===== config.mk =====
export PLATFORM = ihp-sg13g2
export DESIGN_NAME = demux_stream_flat
export DESIGN_NICKNAME = d
export VERILOG_FILES = /design/src/rtl/pierogi_stream_pkg.sv /design/src/rtl/demux_stream_if.sv /design/src/rtl/demux_fifo.sv /design/src/rtl/demux_stream.sv /design/src/flat_wrapper.sv
export SDC_FILE = /design/constraint.sdc
export NUM_CORES = 1
export LEC_CHECK = 0
export BUFFER_PORTS_ARGS = -buffer_cell sg13g2_buf_2
export CORE_MARGIN = 25
export CORE_UTILIZATION = 54
export CTS_CLUSTER_DIAMETER = 60
export DETAILED_ROUTE_END_ITERATION = 8
export PLACE_DENSITY = 0.79
export SLEW_MARGIN = 0
export SYNTH_ARGS = -nofsm -noshare
export SYNTH_HDL_FRONTEND = slang
export SYNTH_HIERARCHICAL = 1
export SYNTH_SLANG_ARGS = --single-unit

===== constraint.sdc =====
create_clock -name clk -period 3.7 [get_ports clk]
set_input_delay 0 -clock clk [delete_from_list [all_inputs] [get_ports clk]]
set_output_delay 0 -clock clk [all_outputs]
set_load 0.005 [all_outputs]

===== src/rtl/pierogi_stream_pkg.sv =====
// Shared stream constants: default word width, port select codes and a
// pointer-width helper for the demux FIFOs.
package pierogi_stream_pkg;

  localparam int unsigned DEF_WIDTH = 32;

  typedef enum logic {
    PORT0 = 1'b0,
    PORT1 = 1'b1
  } port_sel_e;

  // Number of bits needed to index 'value' entries (value >= 2).
  function automatic int unsigned clog2(input int unsigned value);
    int unsigned result;
    result = 0;
    for (int unsigned i = 0; i < 32; i++) begin
      if ((32'd1 << i) < value) result = i + 1;
    end
    return result;
  endfunction

endpackage


===== src/rtl/demux_stream_if.sv =====
// Producer-side and consumer-side stream signals of the 1:2 demux.
interface demux_stream_if
  import pierogi_stream_pkg::*;
#(
  parameter int unsigned WIDTH = DEF_WIDTH
);
  logic             in_valid;
  logic             in_ready;
  logic [WIDTH-1:0] in_data;
  logic             in_sel;
  logic             out0_valid;
  logic             out0_ready;
  logic [WIDTH-1:0] out0_data;
  logic             out1_valid;
  logic             out1_ready;
  logic [WIDTH-1:0] out1_data;

  modport slave (
    input  in_valid, in_data, in_sel, out0_ready, out1_ready,
    output in_ready, out0_valid, out0_data, out1_valid, out1_data
  );

  modport master (
    output in_valid, in_data, in_sel, out0_ready, out1_ready,
    input  in_ready, out0_valid, out0_data, out1_valid, out1_data
  );
endinterface


===== src/rtl/demux_fifo.sv =====
// Synchronous FIFO with registered storage; head is the entry at rd_ptr.
// Push is ignored when full, pop is ignored when empty.
module demux_fifo
  import pierogi_stream_pkg::*;
#(
  parameter int unsigned WIDTH = DEF_WIDTH,
  parameter int unsigned DEPTH = 2
) (
  input  logic             clk,
  input  logic             rst_n,
  input  logic             i_push,
  input  logic [WIDTH-1:0] i_data,
  input  logic             i_pop,
  output logic             o_full,
  output logic             o_empty,
  output logic [WIDTH-1:0] o_head
);
  localparam int unsigned PW = clog2(DEPTH);
  localparam int unsigned CW = PW + 1;

  logic [WIDTH-1:0] r_mem [DEPTH];
  logic [PW-1:0]    r_wr_ptr;
  logic [PW-1:0]    r_rd_ptr;
  logic [CW-1:0]    r_count;
  logic             w_push_ok;
  logic             w_pop_ok;

  assign o_full    = (r_count == CW'(DEPTH));
  assign o_empty   = (r_count == '0);
  assign o_head    = r_mem[r_rd_ptr];
  assign w_push_ok = i_push & ~o_full;
  assign w_pop_ok  = i_pop & ~o_empty;

  // Storage is cleared too so the head reads zero straight out of reset.
  always_ff @(posedge clk or negedge rst_n) begin
    if (!rst_n) begin
      for (int unsigned i = 0; i < DEPTH; i++) r_mem[i] <= '0;
      r_wr_ptr <= '0;
      r_rd_ptr <= '0;
      r_count  <= '0;
    end else begin
      if (w_push_ok) begin
        r_mem[r_wr_ptr] <= i_data;
        r_wr_ptr        <= r_wr_ptr + PW'(1);
      end
      if (w_pop_ok) r_rd_ptr <= r_rd_ptr + PW'(1);
      if (w_push_ok && !w_pop_ok)      r_count <= r_count + CW'(1);
      else if (!w_push_ok && w_pop_ok) r_count <= r_count - CW'(1);
    end
  end
endmodule


===== src/rtl/demux_stream.sv =====
// 1-to-2 buffered stream demultiplexer: steers each accepted word by in_sel
// into one of two per-port FIFOs.
module demux_stream
  import pierogi_stream_pkg::*;
#(
  parameter int unsigned WIDTH = DEF_WIDTH,
  parameter int unsigned DEPTH = 2
) (
  input logic           clk,
  input logic           rst_n,
  demux_stream_if.slave bus
);
  logic w_full0, w_full1;
  logic w_empty0, w_empty1;
  logic w_sel_full;
  logic w_accept;
  logic w_push0, w_push1;

  // Only the selected port's full flag gates the producer; no bypass across ports.
  always_comb begin
    w_sel_full = (port_sel_e'(bus.in_sel) == PORT1) ? w_full1 : w_full0;
  end

  assign bus.in_ready = rst_n & ~w_sel_full;
  assign w_accept     = bus.in_valid & bus.in_ready;
  assign w_push0      = w_accept & (port_sel_e'(bus.in_sel) == PORT0);
  assign w_push1      = w_accept & (port_sel_e'(bus.in_sel) == PORT1);

  demux_fifo #(.WIDTH(WIDTH), .DEPTH(DEPTH)) u_fifo0 (
    .clk     (clk),
    .rst_n   (rst_n),
    .i_push  (w_push0),
    .i_data  (bus.in_data),
    .i_pop   (bus.out0_ready),
    .o_full  (w_full0),
    .o_empty (w_empty0),
    .o_head  (bus.out0_data)
  );

  demux_fifo #(.WIDTH(WIDTH), .DEPTH(DEPTH)) u_fifo1 (
    .clk     (clk),
    .rst_n   (rst_n),
    .i_push  (w_push1),
    .i_data  (bus.in_data),
    .i_pop   (bus.out1_ready),
    .o_full  (w_full1),
    .o_empty (w_empty1),
    .o_head  (bus.out1_data)
  );

  assign bus.out0_valid = ~w_empty0;
  assign bus.out1_valid = ~w_empty1;
endmodule

===== src/flat_wrapper.sv =====
// flat-port wrapper written by rule: the top's interface ports become plain ports
module demux_stream_flat import pierogi_stream_pkg::*;
#(
  parameter int unsigned WIDTH = DEF_WIDTH,
  parameter int unsigned DEPTH = 2
)
  (clk, rst_n, bus_in_valid, bus_in_data, bus_in_sel, bus_out0_ready, bus_out1_ready, bus_in_ready, bus_out0_valid, bus_out0_data, bus_out1_valid, bus_out1_data);
  demux_stream_if #(.WIDTH(WIDTH)) bus_i ();
  input logic clk;
  input logic rst_n;
  input wire logic [$bits(bus_i.in_valid)-1:0] bus_in_valid;
  input wire logic [$bits(bus_i.in_data)-1:0] bus_in_data;
  input wire logic [$bits(bus_i.in_sel)-1:0] bus_in_sel;
  input wire logic [$bits(bus_i.out0_ready)-1:0] bus_out0_ready;
  input wire logic [$bits(bus_i.out1_ready)-1:0] bus_out1_ready;
  output wire logic [$bits(bus_i.in_ready)-1:0] bus_in_ready;
  output wire logic [$bits(bus_i.out0_valid)-1:0] bus_out0_valid;
  output wire logic [$bits(bus_i.out0_data)-1:0] bus_out0_data;
  output wire logic [$bits(bus_i.out1_valid)-1:0] bus_out1_valid;
  output wire logic [$bits(bus_i.out1_data)-1:0] bus_out1_data;
  assign bus_i.in_valid = bus_in_valid;
  assign bus_i.in_data = bus_in_data;
  assign bus_i.in_sel = bus_in_sel;
  assign bus_i.out0_ready = bus_out0_ready;
  assign bus_i.out1_ready = bus_out1_ready;
  assign bus_in_ready = bus_i.in_ready;
  assign bus_out0_valid = bus_i.out0_valid;
  assign bus_out0_data = bus_i.out0_data;
  assign bus_out1_valid = bus_i.out1_valid;
  assign bus_out1_data = bus_i.out1_data;
  demux_stream #(.WIDTH(WIDTH), .DEPTH(DEPTH)) u_core (.clk(clk), .rst_n(rst_n), .bus(bus_i));
endmodule

Yosys cells after proc, flatten, opt, wreduce, memory -nomap -nowiden
Index checks and enable logic that the tools add are counted.
{ "op_classes": {"muxes": 17, "n_eq_ne": 2, "n_addsub": 8, "bitwise": 18, "n_reduce_logical": 14, "n_lt_le_gt_ge": 6} }
{ "ops": {"columns": ["op", "count"], "rows": [
  ["2-to-1 mux 32 bit", 8],
  ["bitwise mux 64 bit", 2],
  ["demux 32 bit (select 1 bit)", 2],
  ["bitwise AND 1 bit", 8],
  ["greater-or-equal comparator 2 bit, second input constant", 4],
  ["2-to-1 mux 2 bit", 4],
  ["inverter 1 -> 2 bit", 4],
  ["logical AND 1 bit", 6],
  ["inverter 1 bit", 6],
  ["adder 1 bit, second input constant", 4],
  ["adder 2 x 1 -> 2 bit, second input constant", 2],
  ["== test 2 bit, second input constant", 2],
  ["zero test 1 bit", 4],
  ["zero test 2 bit", 2],
  ["< comparator 2 x 1 -> 1 bit, second input constant", 2],
  ["nonzero test 2 bit", 2],
  ["subtractor 2 x 1 -> 2 bit, second input constant", 2],
  ["2-to-1 mux 1 bit", 1]
]} }
{ "totals": {"inputBits": 38, "reg_bits": 136, "out_inout_bits": 67} }

Longest topological paths before layout
Gate-level depths: netlist of the first run.
{ "logic_depth": {"word_depth": 11, "mapped_depth": 7} }

Cells and area by module
The synthesis of the first run kept the hierarchy.
{ "by_module_without_submodules": {"columns": ["module", "instances", "area_each_um2", "cells_per_inst", "seq_area_each_um2"], "rows": [
  ["demux_fifo", 2, 5470.4, 196, 3331.2],
  ["demux_stream", 1, 72.6, 8, 0.0]
]} }

Worst setup path before layout of the first run
Ideal clock, no wire load.
{ "synth_path": {"path_type": "flip-flop to flip-flop", "start": "reg u_core.u_fifo1.r_count[0]", "end": "reg u_core/u_fifo1/r_mem[32] (netlist bit)", "setup_slack_ns": 2.291, "setup_time_ns": 0.122, "path_stages_with_launch": 8, "period_less_slack_ns": 1.409, "t_required_ns": 3.578, "n_path_buf": 1, "arrival_time_ns": 1.287, "path_cell_list": "dfrbpq_1 nand2b_2 inv_4 nor3_1 inv_1 nor3_2 buf_8 mux2_1"} }
{ "synth_between": {"elab_chain_cells": 7, "word_cells_on_any_way": 8, "classes_between": "eq/ne: 1; mux: 1; bitwise: 6"} }
{ "synth_lines": {"columns": ["element", "line", "rtl"], "rows": [
  ["start, declared", "demux_fifo.sv:24", "logic [CW-1:0] r_count;"],
  ["start signal, assigned", "demux_fifo.sv:47", "if (w_push_ok && !w_pop_ok) r_count <= r_count + CW'(1);"],
  ["start signal, assigned", "demux_fifo.sv:48", "else if (!w_push_ok && w_pop_ok) r_count <= r_count - CW'(1);"],
  ["== test 2 bit", "demux_fifo.sv:28", "assign o_full = (r_count == CW'(DEPTH));"],
  ["net u_core.w_full1", "demux_stream.sv:13", "logic w_full0, w_full1;"],
  ["2-to-1 mux 1 bit", "demux_stream.sv:21", "w_sel_full = (port_sel_e'(bus.in_sel) == PORT1) ? w_full1 : w_full0;"],
  ["inverter 1 bit", "demux_stream.sv:24", "assign bus.in_ready = rst_n & ~w_sel_full;"],
  ["bitwise AND 1 bit", "demux_stream.sv:24", null],
  ["bitwise AND 1 bit", "demux_stream.sv:25", "assign w_accept = bus.in_valid & bus.in_ready;"],
  ["bitwise AND 1 bit", "demux_stream.sv:27", "assign w_push1 = w_accept & (port_sel_e'(bus.in_sel) == PORT1);"],
  ["net u_core.w_push1", "demux_stream.sv:17", "logic w_push0, w_push1;"],
  ["bitwise AND 1 bit", "demux_fifo.sv:31", "assign w_push_ok = i_push & ~o_full;"],
  ["end signal, assigned by index", "demux_fifo.sv:43", "r_mem[r_wr_ptr] <= i_data;"],
  ["end, declared", "demux_fifo.sv:21", "logic [WIDTH-1:0] r_mem [DEPTH];"]
]} }
The timed path passes the listed nets, and every way through them passes these cells.
A chain may end at the register's enable or synchronous reset.

Worst setup path in the final report of the first run
{ "layout_path": {"start": "reg u_core.u_fifo1.r_count[0]", "end": "reg u_core/u_fifo1/r_mem[43] (netlist bit)"} }
The elaborated chain is that of the path after synthesis.

==> results of run 1 <==
## placed cells by master (no fill, tap or decap), types with 6 or more instances in the layout
| cell type | instances |
|---|---|
| a21oi_1 | 6 |
| buf_1 | 48 |
| buf_16 | 16 |
| buf_2 | 104 |
| buf_8 | 33 |
| dfrbpq_1 | 136 |
| dlygate4sd3_1 | 36 |
| inv_1 | 13 |
| mux2_1 | 189 |
## critical path, stage by stage, from the launching register on
cell	delay, ps
dfrbpq_1	230
nand2b_2	150
inv_4	40
nor3_1	350
inv_1	110
nor3_2	330
buf_1	270
buf_1	250
mux2_1	220
## stage by stage
stage | cell area (µm²) | std cells
finish | 14100 | 623
detailed placement | 11900 | 530
CTS | 14100 | 623
floorplan | 11000 | 400
global route | 14100 | 623
global placement | 11900 | 530
## layout make-up
cell class | count | share of cell area (%)
clock buffers | 49 | 10.7
clock inverters | 8 | 0.309
inverters | 7 | 0.348
multi-input cells | 235 | 28.0
flip-flops and latches | 136 | 47.3
repair buffers | 188 | 13.3
## report_power, final
group / internal [mW] / switching [mW]
clock: 1.29 / 0.529
sequential: 2.96 / 0.257
combinational: 0.995 / 0.540
total: 5.24 / 1.33
## metal layers
metal | part of all wire (%) | routed length, µm | vias to the layer above | global-route usage (%)
Metal3 | 45 | 9250 | 36 | 12.4
Metal2 | 54 | 11000 | 1825 | 18.3
Metal4 | 1.2 | 253 | 0 | 0.158
Metal5 | 0 | 0 | - | 0
Metal1 | - | - | 1981 | -
## cells by family after synthesis
family | after synthesis
multiplexers | 193
flip-flops | 136
buffers and inverters | 29
AND/OR/NAND/NOR | 28
AO/OA/AOI/OAI | 10
XOR/XNOR | 4
## sequential cells by signal (all words and copies together), names as in the netlist
signal / count
u_core/u_fifo0/r_mem: 64
u_core/u_fifo1/r_wr_ptr: 1
u_core/u_fifo1/r_mem: 64
u_core/u_fifo0/r_count: 2
u_core/u_fifo0/r_rd_ptr: 1
u_core/u_fifo0/r_wr_ptr: 1
u_core/u_fifo1/r_count: 2
u_core/u_fifo1/r_rd_ptr: 1
## worst min-delay path by stage
stage	from	endpoint	slack [ps]
5_1_grt	bus_in_valid	u_core/u_fifo1/r_wr_ptr	50
3_5_place_dp	bus_in_data[0]	u_core/u_fifo0/r_mem[32]	220
4_1_cts	bus_in_valid	u_core/u_fifo0/r_wr_ptr	0.8
6_report	bus_in_valid	u_core/u_fifo0/r_wr_ptr	20
3_3_place_gp	bus_in_data[22]	u_core/u_fifo0/r_mem[54]	220
2_1_floorplan	rst_n	bus_in_ready	70
==> results_dict.tcl, run 1 <==
set metrics [dict create \
    status "finished with violations" \
    violations "fanout limit" \
    fmax_ghz 0.478 \
    dieArea_um2 37200 \
    end_kind "register" \
    synth.top_cell.area_share_pct 60.5 \
    synth_comb_area_leader "multiplexers" \
    dp_hpwl_um 14900 \
    clock_sinks 136 \
    routedWlPerCell_um 32.9 \
    synth_xor_area_share_pct 0.527 \
    core_area_um2 19900 \
    cp_data_arrival_time_ps 2330 \
    netlist_top_cells_area "dfrbpq_1 60%, mux2_1 31%, buf_8 2.6%" \
    holdPathStages 5 \
    cap_violations 0 \
    yosysMostFrequentCell "mux2_1" \
    clock_skew_ps 7.29 \
    hold_viol 0 \
    clk_latency_ps 360 \
    yosysWarnings 6 \
    synth.largest_area_cell "dfrbpq_1" \
    fp-row-count 37 \
    setup-violations-final 0 \
    startpoint "u_core/u_fifo1/r_count[0]" \
    drt-total-wl_um 20500 \
    hold_buffers 36 \
    grt_max_degree 17 \
    slew_violations 0 \
    synth_common_cells "189 x mux2_1, 136 x dfrbpq_1, 12 x buf_8" \
    cts_tree "built" \
    die_h_um 193 \
    fin_crit_ps 2090 \
    postCtsSetupBuffers 0 \
    antenna_left 0 \
    setup_slack_ps 1610 \
    tap_cells 0 \
    relSlewSlack_pct 82.4 \
    drv_fanout 1 \
    antenna_found_initial 0 \
    muxShareOfSynthArea_pct 31.9 \
    post-place-ws_ps 1630 \
    ys_seq_elements 136 \
    io_buffers 104 \
    cp-endpoint "u_core/u_fifo1/r_mem[43]" \
    route.detailed.drc 0 \
    start_util_pct 55.4 \
    drive_above_1_share_pct 26.3 \
    viasPerCell 6.17 \
    timing.hold.ws_ps 17.7 \
    grt_remaining_overflow 0 \
    yosysUniqueCellTypes 23 \
    finalNetCount 655 \
    grt.total_usage_pct 7.56 \
    io_pins 105 \
    tns_ps 0 \
    ir_worst_vdd_mv 2.58 \
    die_x_um 193 \
    crit_fanout 8 \
    synth_compound_area_share_pct 0.824 \
    synth_nets 438 \
    rsz0062_at_grt "false" \
    hp-class "input pin to register" \
    first_global_vias 4427 \
    synth-simple-area-share_pct 2.59 \
    first_iter_violations 137 \
    clk_pin_slew_ps 30 \
    fillers 745 \
    fin_util_pct 70.9 \
    p_leak_nw 509 \
    path_class "register to register" \
    ff2ff_path_depth 8 \
    synth_ff_type "dfrbpq_1" \
    ys_seq_area_share_pct 60.5 \
    r2r_start "u_core/u_fifo1/r_count[0]" \
    place.gp.congestion 0.529 \
    cts_buffers 49 \
    cts_max_level 5 \
    drtPass1Iterations 4 \
    fin_crit_sh_pct 56.6 \
    r2r_end "u_core/u_fifo1/r_mem[43]" \
    p_per_area_nw_per_um2 466 \
    multi_input_area_um2 3940 \
    synth_area_per_cell_um2 27.5 \
    areaGrowthSynthToFinish_pct 27.9 \
    regArea_um2 6660 \
    syn_inst 400 \
    synth_area_um2 11000 \
    clockRootBuffer "buf_8" \
    vias 3842 \
    clock_path_buffers 3 \
    crit_path_start_kind "register" \
    cp.required_ps 3940 \
    tightestPinTransition_ps 440 \
    grt_pass1_wl_um 31600 \
    n_antenna_cell 0 \
    rrSetupSlack_ps 1610 \
    p_total_mw 6.57 \
    cts_resized 0 \
]
(Power assumes the default switching activity.)
==> run 2: changes to the inputs <==
--- a/config.mk
+++ b/config.mk
@@ -5,12 +5,13 @@
 export SDC_FILE = /design/constraint.sdc
 export NUM_CORES = 1
 export LEC_CHECK = 0
+export ABC_AREA = 1
 export BUFFER_PORTS_ARGS = -buffer_cell sg13g2_buf_2
 export CORE_MARGIN = 25
-export CORE_UTILIZATION = 54
+export CORE_UTILIZATION = 52
 export CTS_CLUSTER_DIAMETER = 60
 export DETAILED_ROUTE_END_ITERATION = 8
-export PLACE_DENSITY = 0.79
+export PLACE_DENSITY = 0.78
 export SLEW_MARGIN = 0
 export SYNTH_ARGS = -nofsm -noshare
 export SYNTH_HDL_FRONTEND = slang
==> constraint.sdc (replaced) <==
create_clock -name clk -period 1.9 [get_ports clk]
set_input_delay 0 -clock clk [delete_from_list [all_inputs] [get_ports clk]]
set_output_delay 0 -clock clk [all_outputs]
set_load 0.005 [all_outputs]
==> run 2 against run 1 <==
Net effect: the flow still finishes with violations (fanout limit); combinational power is 95% higher; sequential power is 89% higher; core utilization decreased by 4.3 points; final cell count rose by 52%; register-to-register slack got worse by 1500 ps; die area is 12% higher; clock skew increased by 13 ps; worst setup slack got worse by 1500 ps.
==> results_dict.tcl, run 2 <==
set metrics [dict create \
    vias 6088 \
    clockRootBuffer "buf_8" \
    cp-endpoint "u_core/u_fifo0/r_mem[36]" \
    die_h_um 204 \
    p_per_area_nw_per_um2 818 \
    muxShareOfSynthArea_pct 9.36 \
    yosysMostFrequentCell "nand2_1" \
    core_area_um2 23200 \
    grt_pass1_wl_um 42500 \
    first_iter_violations 409 \
    pwr-share-comb_pct 23.8 \
    place.gp.congestion 0.523 \
    grt_max_degree 17 \
    start_util_pct 53.4 \
    crit_path_start_kind "register" \
    netlist_top_cells_area "dfrbpq_1 54%, nand2_1 15%, nand4_1 11%" \
    tightestPinTransition_ps 457 \
    crit_path_top_delay_cell "nand3_1" \
    clock_skew_ps 20.0 \
    dieArea_um2 41800 \
    synth.largest_area_cell "dfrbpq_1" \
    ys_seq_area_share_pct 53.7 \
    drt-total-wl_um 27400 \
    fmax_ghz 0.564 \
    holdPathStages 6 \
    layout_common_cells "256 x nand2_1, 136 x dfrbpq_1, 128 x nand4_1" \
    cts_tree "built" \
    routedWlPerCell_um 29.1 \
    synth-simple-area-share_pct 28.0 \
    hold_viol 0 \
    route.detailed.drc 0 \
    ys_seq_elements 136 \
    cp.required_ps 2150 \
    dp_hpwl_um 20300 \
    tns_ps 0 \
    synth.top_cell.area_share_pct 53.7 \
    antenna_found_initial 0 \
    r2r_start "u_core/u_fifo1/r_count[0]" \
    top_regs "u_core/u_fifo0/r_mem: 64 flops, u_core/u_fifo1/r_mem: 64 flops" \
    relSlewSlack_pct 81.8 \
    switchingPower_mw 2.95 \
    areaGrowthSynthToFinish_pct 24.5 \
    p_total_mw 12.6 \
    p_leak_nw 617 \
    switching_share_pct 23.3 \
    rrSetupSlack_ps 130 \
    ir_worst_vdd_mv 28.5 \
    crit_fanout 8 \
    synth_xor_area_share_pct 0.468 \
    drive_above_1_share_pct 18.1 \
    io_pins 105 \
    setup-violations-final 0 \
    violations "fanout limit" \
    status "finished with violations" \
    internal-power_mw 9.69 \
    startpoint "u_core/u_fifo1/r_count[0]" \
    finalNetCount 976 \
    cap_violations 0 \
    viasPerCell 6.45 \
    yosysWarnings 6 \
    r2r_end "u_core/u_fifo0/r_mem[36]" \
    clock_sinks 136 \
    synth_nets 738 \
    synth_common_cells "256 x nand2_1, 136 x dfrbpq_1, 128 x nand4_1" \
    synth_compound_area_share_pct 0.556 \
    yosysUniqueCellTypes 22 \
    end_kind "register" \
    cpPeakStageDelay_ps 480 \
    synth_area_per_cell_um2 17.7 \
    drtPass1Iterations 4 \
    layout_commonest_cell "nand2_1" \
    path_class "register to register" \
    cp_top_family "simple AND/OR/NAND/NOR gates" \
    syn_inst 700 \
    die_x_um 204 \
    cts_max_level 5 \
    grt.total_usage_pct 8.80 \
    first_global_vias 6132 \
    fin_crit_ps 1770 \
    drv_fanout 1 \
    layout.cells.non_filler 944 \
    cp_cell_sequence "inv_2, nand2_2, inv_1, a21oi_2, nand3_1, nor2b_1, nand3_1, buf_1, nand2_1, nand2_1" \
    dp_cells 850 \
    cp.depth 10 \
    antenna_left 0 \
    cp_num_buf_inv 3 \
    fin_crit_sh_pct 93.3 \
    tap_cells 0 \
    p_seq_share_pct 48.2 \
    slew_violations 0 \
    cp_data_arrival_time_ps 2030 \
    pwr-share-clk_pct 28.0 \
    postCtsSetupBuffers 0 \
    rsz0062_at_grt "false" \
    cts_buffers 49 \
    fp-row-count 40 \
    io_buffers 104 \
    n_antenna_cell 0 \
    synth_ff_type "dfrbpq_1" \
    ff2ff_path_depth 10 \
    clock_path_buffers 3 \
    hp-class "input pin to register" \
    synth_comb_area_leader "simple AND/OR/NAND/NOR gates" \
    clk_pin_slew_ps 30 \
    grt_remaining_overflow 0 \
    cts_resized 0 \
    hold_buffers 35 \
    clk_latency_ps 380 \
    synth_area_um2 12400 \
]
## run 2: how the worst min path moves through the flow
stage,startpoint,to,slack [ps]
after floorplan,rst_n,u_core/u_fifo0/r_count[0],100
after global placement,bus_out1_ready,u_core/u_fifo1/r_count[0],190
after detailed placement,bus_out1_ready,u_core/u_fifo1/r_count[0],200
after CTS,bus_in_valid,u_core/u_fifo1/r_mem[61],20
after global routing,bus_in_valid,u_core/u_fifo1/r_mem[33],120
final,bus_in_valid,u_core/u_fifo0/r_mem[44],140
## run 2: logic make-up after synthesis
family          Yosys count
compound gates            7
xor+xnor                  4
buf+inv                  80
flops                   136
mux                      64
simple gates            409
## run 2: metal layers
layer	vias to the layer above	wire, µm	GRT usage [%]
Metal1	3009	-	-
Metal5	-	3	0
Metal2	2888	14700	22.6
Metal3	189	11900	13.5
Metal4	2	846	0.137
## run 2: tightest hold or removal path: stages
cell and delay, ps:
buf_2 60, nand3_1 50, nor2b_1 120, buf_1 130, nand4_1 60, nand2_1 50
## run 2: area by class of cell
| cell class | count | area (µm²) |
|---|---|---|
| Fill cell | 1029 | 7770 |
| Sequential cell | 136 | 6660 |
| Multi-Input combinational cell | 484 | 4760 |
| Timing Repair Buffer | 255 | 2400 |
| Clock buffer | 49 | 1500 |
| Inverter | 12 | 83.5 |
| Clock inverter | 8 | 43.5 |
## run 2: power groups by stage
stage,logic (mW),clock network (mW),registers [mW]
2_1_floorplan,1.80,0,5.93
3_3_place_gp,2.88,0,6.05
3_5_place_dp,2.96,0,6.10
4_1_cts,3.03,3.55,6.09
5_1_grt,3.32,3.70,6.18
6_report,3.01,3.53,6.10
## run 2: metrics by stage
stage / util (%) / setup WS [ps] / instance area, µm² / hold WS [ps]
after floorplan: - / 763 / 12400 / 97.0
after global placement: 57.3 / 257 / 13300 / 195
after detailed placement: 57.3 / 228 / 13300 / 196
after CTS: 66.4 / 185 / 15400 / 15.1
after global routing: 66.5 / 75.8 / 15500 / 121
final: 66.5 / 127 / 15500 / 139
==> run 3: changes to the inputs <==
--- a/config.mk
+++ b/config.mk
@@ -7,11 +7,13 @@
 export LEC_CHECK = 0
 export ABC_AREA = 1
 export BUFFER_PORTS_ARGS = -buffer_cell sg13g2_buf_2
+export CAP_MARGIN = 20
 export CORE_MARGIN = 25
 export CORE_UTILIZATION = 52
 export CTS_CLUSTER_DIAMETER = 60
 export DETAILED_ROUTE_END_ITERATION = 8
 export PLACE_DENSITY = 0.78
+export SETUP_SLACK_MARGIN = 0.3
 export SLEW_MARGIN = 0
 export SYNTH_ARGS = -nofsm -noshare
 export SYNTH_HDL_FRONTEND = slang
==> run 3 against run 2 <==
Net effect: the run still ends with fanout limit unresolved; fmax is 18% higher; clock power hardly changed; clock-buffer cell count stayed put; power is 0.11% higher; highest routed layer is now Metal4; sequential power hardly changed; combinational power hardly changed; clock skew is 0.77 ps higher.
==> results_dict.tcl, run 3 (same netlist as run 2, synthesis figures left out) <==
set metrics [dict create \
    clockRootBuffer "buf_8" \
    first_iter_violations 417 \
    postPlaceCellArea_um2 13300 \
    tightestPinTransition_ps 257 \
    dp_hpwl_um 20300 \
    crit_path_start_kind "register" \
    grt_remaining_overflow 0 \
    crit_path_top_delay_cell "dfrbpq_1" \
    violations "fanout limit" \
    cpPeakStageDelay_ps 220 \
    tap_cells 0 \
    grt_pass1_wl_um 42700 \
    cap_violations 0 \
    fp-row-count 40 \
    io_pins 105 \
    multi_input_area_um2 4770 \
    layout_common_cells "256 x nand2_1, 136 x dfrbpq_1, 128 x nand4_1" \
    cts_buffers 49 \
    clock_skew_ps 20.8 \
    viasPerCell 6.46 \
    ir_worst_vdd_mv 28.5 \
    vias 6149 \
    timing.hold.ws_ps 89.5 \
    fin_util_pct 67.0 \
    n_antenna_cell 0 \
    finalNetCount 984 \
    path_class "register to register" \
    clk_latency_ps 380 \
    clk_pin_slew_ps 30 \
    core_area_um2 23200 \
    p_leak_nw 612 \
    cp_cell_sequence "inv_2, nand2_2, inv_1, a21oi_2, nand3_1, nor2b_2, buf_1, buf_1, nand4_1, nand2_1" \
    dieArea_um2 41800 \
    first_global_vias 6148 \
    regArea_um2 6660 \
    p_per_area_nw_per_um2 813 \
    fin_crit_sh_pct 79.1 \
    cts_tree "built" \
    status "finished with violations" \
    top_regs "u_core/u_fifo0/r_mem: 64 flops, u_core/u_fifo1/r_mem: 64 flops" \
    layout_commonest_cell "nand2_1" \
    tns_ps 0 \
    setup-violations-final 0 \
    cp_common_cell "buf_1" \
    drtPass1Iterations 5 \
    design_area_um2 15600 \
    fillers 1027 \
    route.detailed.drc 0 \
    rrSetupSlack_ps 400 \
    die_h_um 204 \
    die_x_um 204 \
    grt.total_usage_pct 8.84 \
    routedWlPerCell_um 29.0 \
    hold_viol 0 \
    grt_max_degree 17 \
    start_util_pct 53.4 \
    cp.required_ps 2150 \
    antenna_left 0 \
    areaGrowthSynthToFinish_pct 25.4 \
    drive_above_1_share_pct 19.0 \
    end_kind "register" \
    fmax_ghz 0.665 \
    drt-total-wl_um 27600 \
    io_buffers 104 \
    clock_path_buffers 3 \
    cts_max_level 5 \
    crit_fanout 8 \
    relSlewSlack_pct 89.7 \
    dp_cells 850 \
    place.gp.congestion 0.523 \
    drv_fanout 1 \
    rsz0062_at_grt "true" \
    clock_sinks 136 \
    layout.cells.non_filler 952 \
    antenna_found_initial 0 \
    slew_violations 0 \
    cp_data_arrival_time_ps 1750 \
    hp-class "input pin to register" \
    fin_crit_ps 1500 \
]
[run 3: changes by cell type in the layout (fill, tap and decap cells not counted), sizes merged]
| cell | previous run | this run |
|---|---|---|
| buf | 267 | 275 |
[run 3: report_power, final]
| part | total, mW | switching, mW | internal, mW |
|---|---|---|---|
| Sequential | 6.10 | 0.470 | 5.63 |
| Combinational | 3.02 | 1.45 | 1.56 |
| Clock | 3.54 | 1.03 | 2.50 |
[run 3: layout make-up]
| class | instances | share of cell area (%) |
|---|---|---|
| Inverter | 12 | 0.537 |
| Clock buffer | 49 | 9.67 |
| Multi-Input combinational cell | 484 | 30.7 |
| Timing Repair Buffer | 263 | 16.0 |
| Sequential cell | 136 | 42.8 |
| Clock inverter | 8 | 0.280 |
[run 3: timing repair]
item                                   CTS  global route
resized for setup                        1             4
hold buffers                            35             2
setup buffers                            6             2
setup endpoints to repair               49            71
pin swaps                                3             0
endpoints found under the hold margin  137             1
[run 3: metrics by stage]
stage,power (mW),setup WS [ps]
floorplan,7.74,763
global placement,8.93,257
detailed placement,9.06,228
CTS,12.7,295
global route,13.2,270
finish,12.6,397
[run 3: worst paths after layout]
check                                          start                        to  cells past startpoint
max                        u_core/u_fifo1/r_count[0]  u_core/u_fifo1/r_mem[42]                     10
max reg2reg                u_core/u_fifo1/r_count[0]  u_core/u_fifo1/r_mem[42]                     10
max in group asynchronous                      rst_n  u_core/u_fifo0/r_mem[33]                      7
min                                     bus_in_valid  u_core/u_fifo0/r_mem[31]                      6
min reg2reg                 u_core/u_fifo0/r_mem[17]  u_core/u_fifo0/r_mem[17]                      2
min in group asynchronous                      rst_n  u_core/u_fifo1/r_mem[58]                      2
[run 3: layer usage]
layer	share of wire (%)	vias up	GRT usage (%)	routed length [µm]
Metal1	-	3029	-	-
Metal2	53	2915	22.9	14800
Metal3	43	205	13.4	11900
Metal4	3.5	0	0.137	975
Metal5	0	-	0	0
[run 3: critical path, delay by kind of cell, from the launching register on]
family / cells / cell delay [ps]
AOI/OAI and AO/OA: 1 / 70
buffers and inverters: 4 / 500
and+or+nand+nor: 5 / 590
DFF: 1 / 220
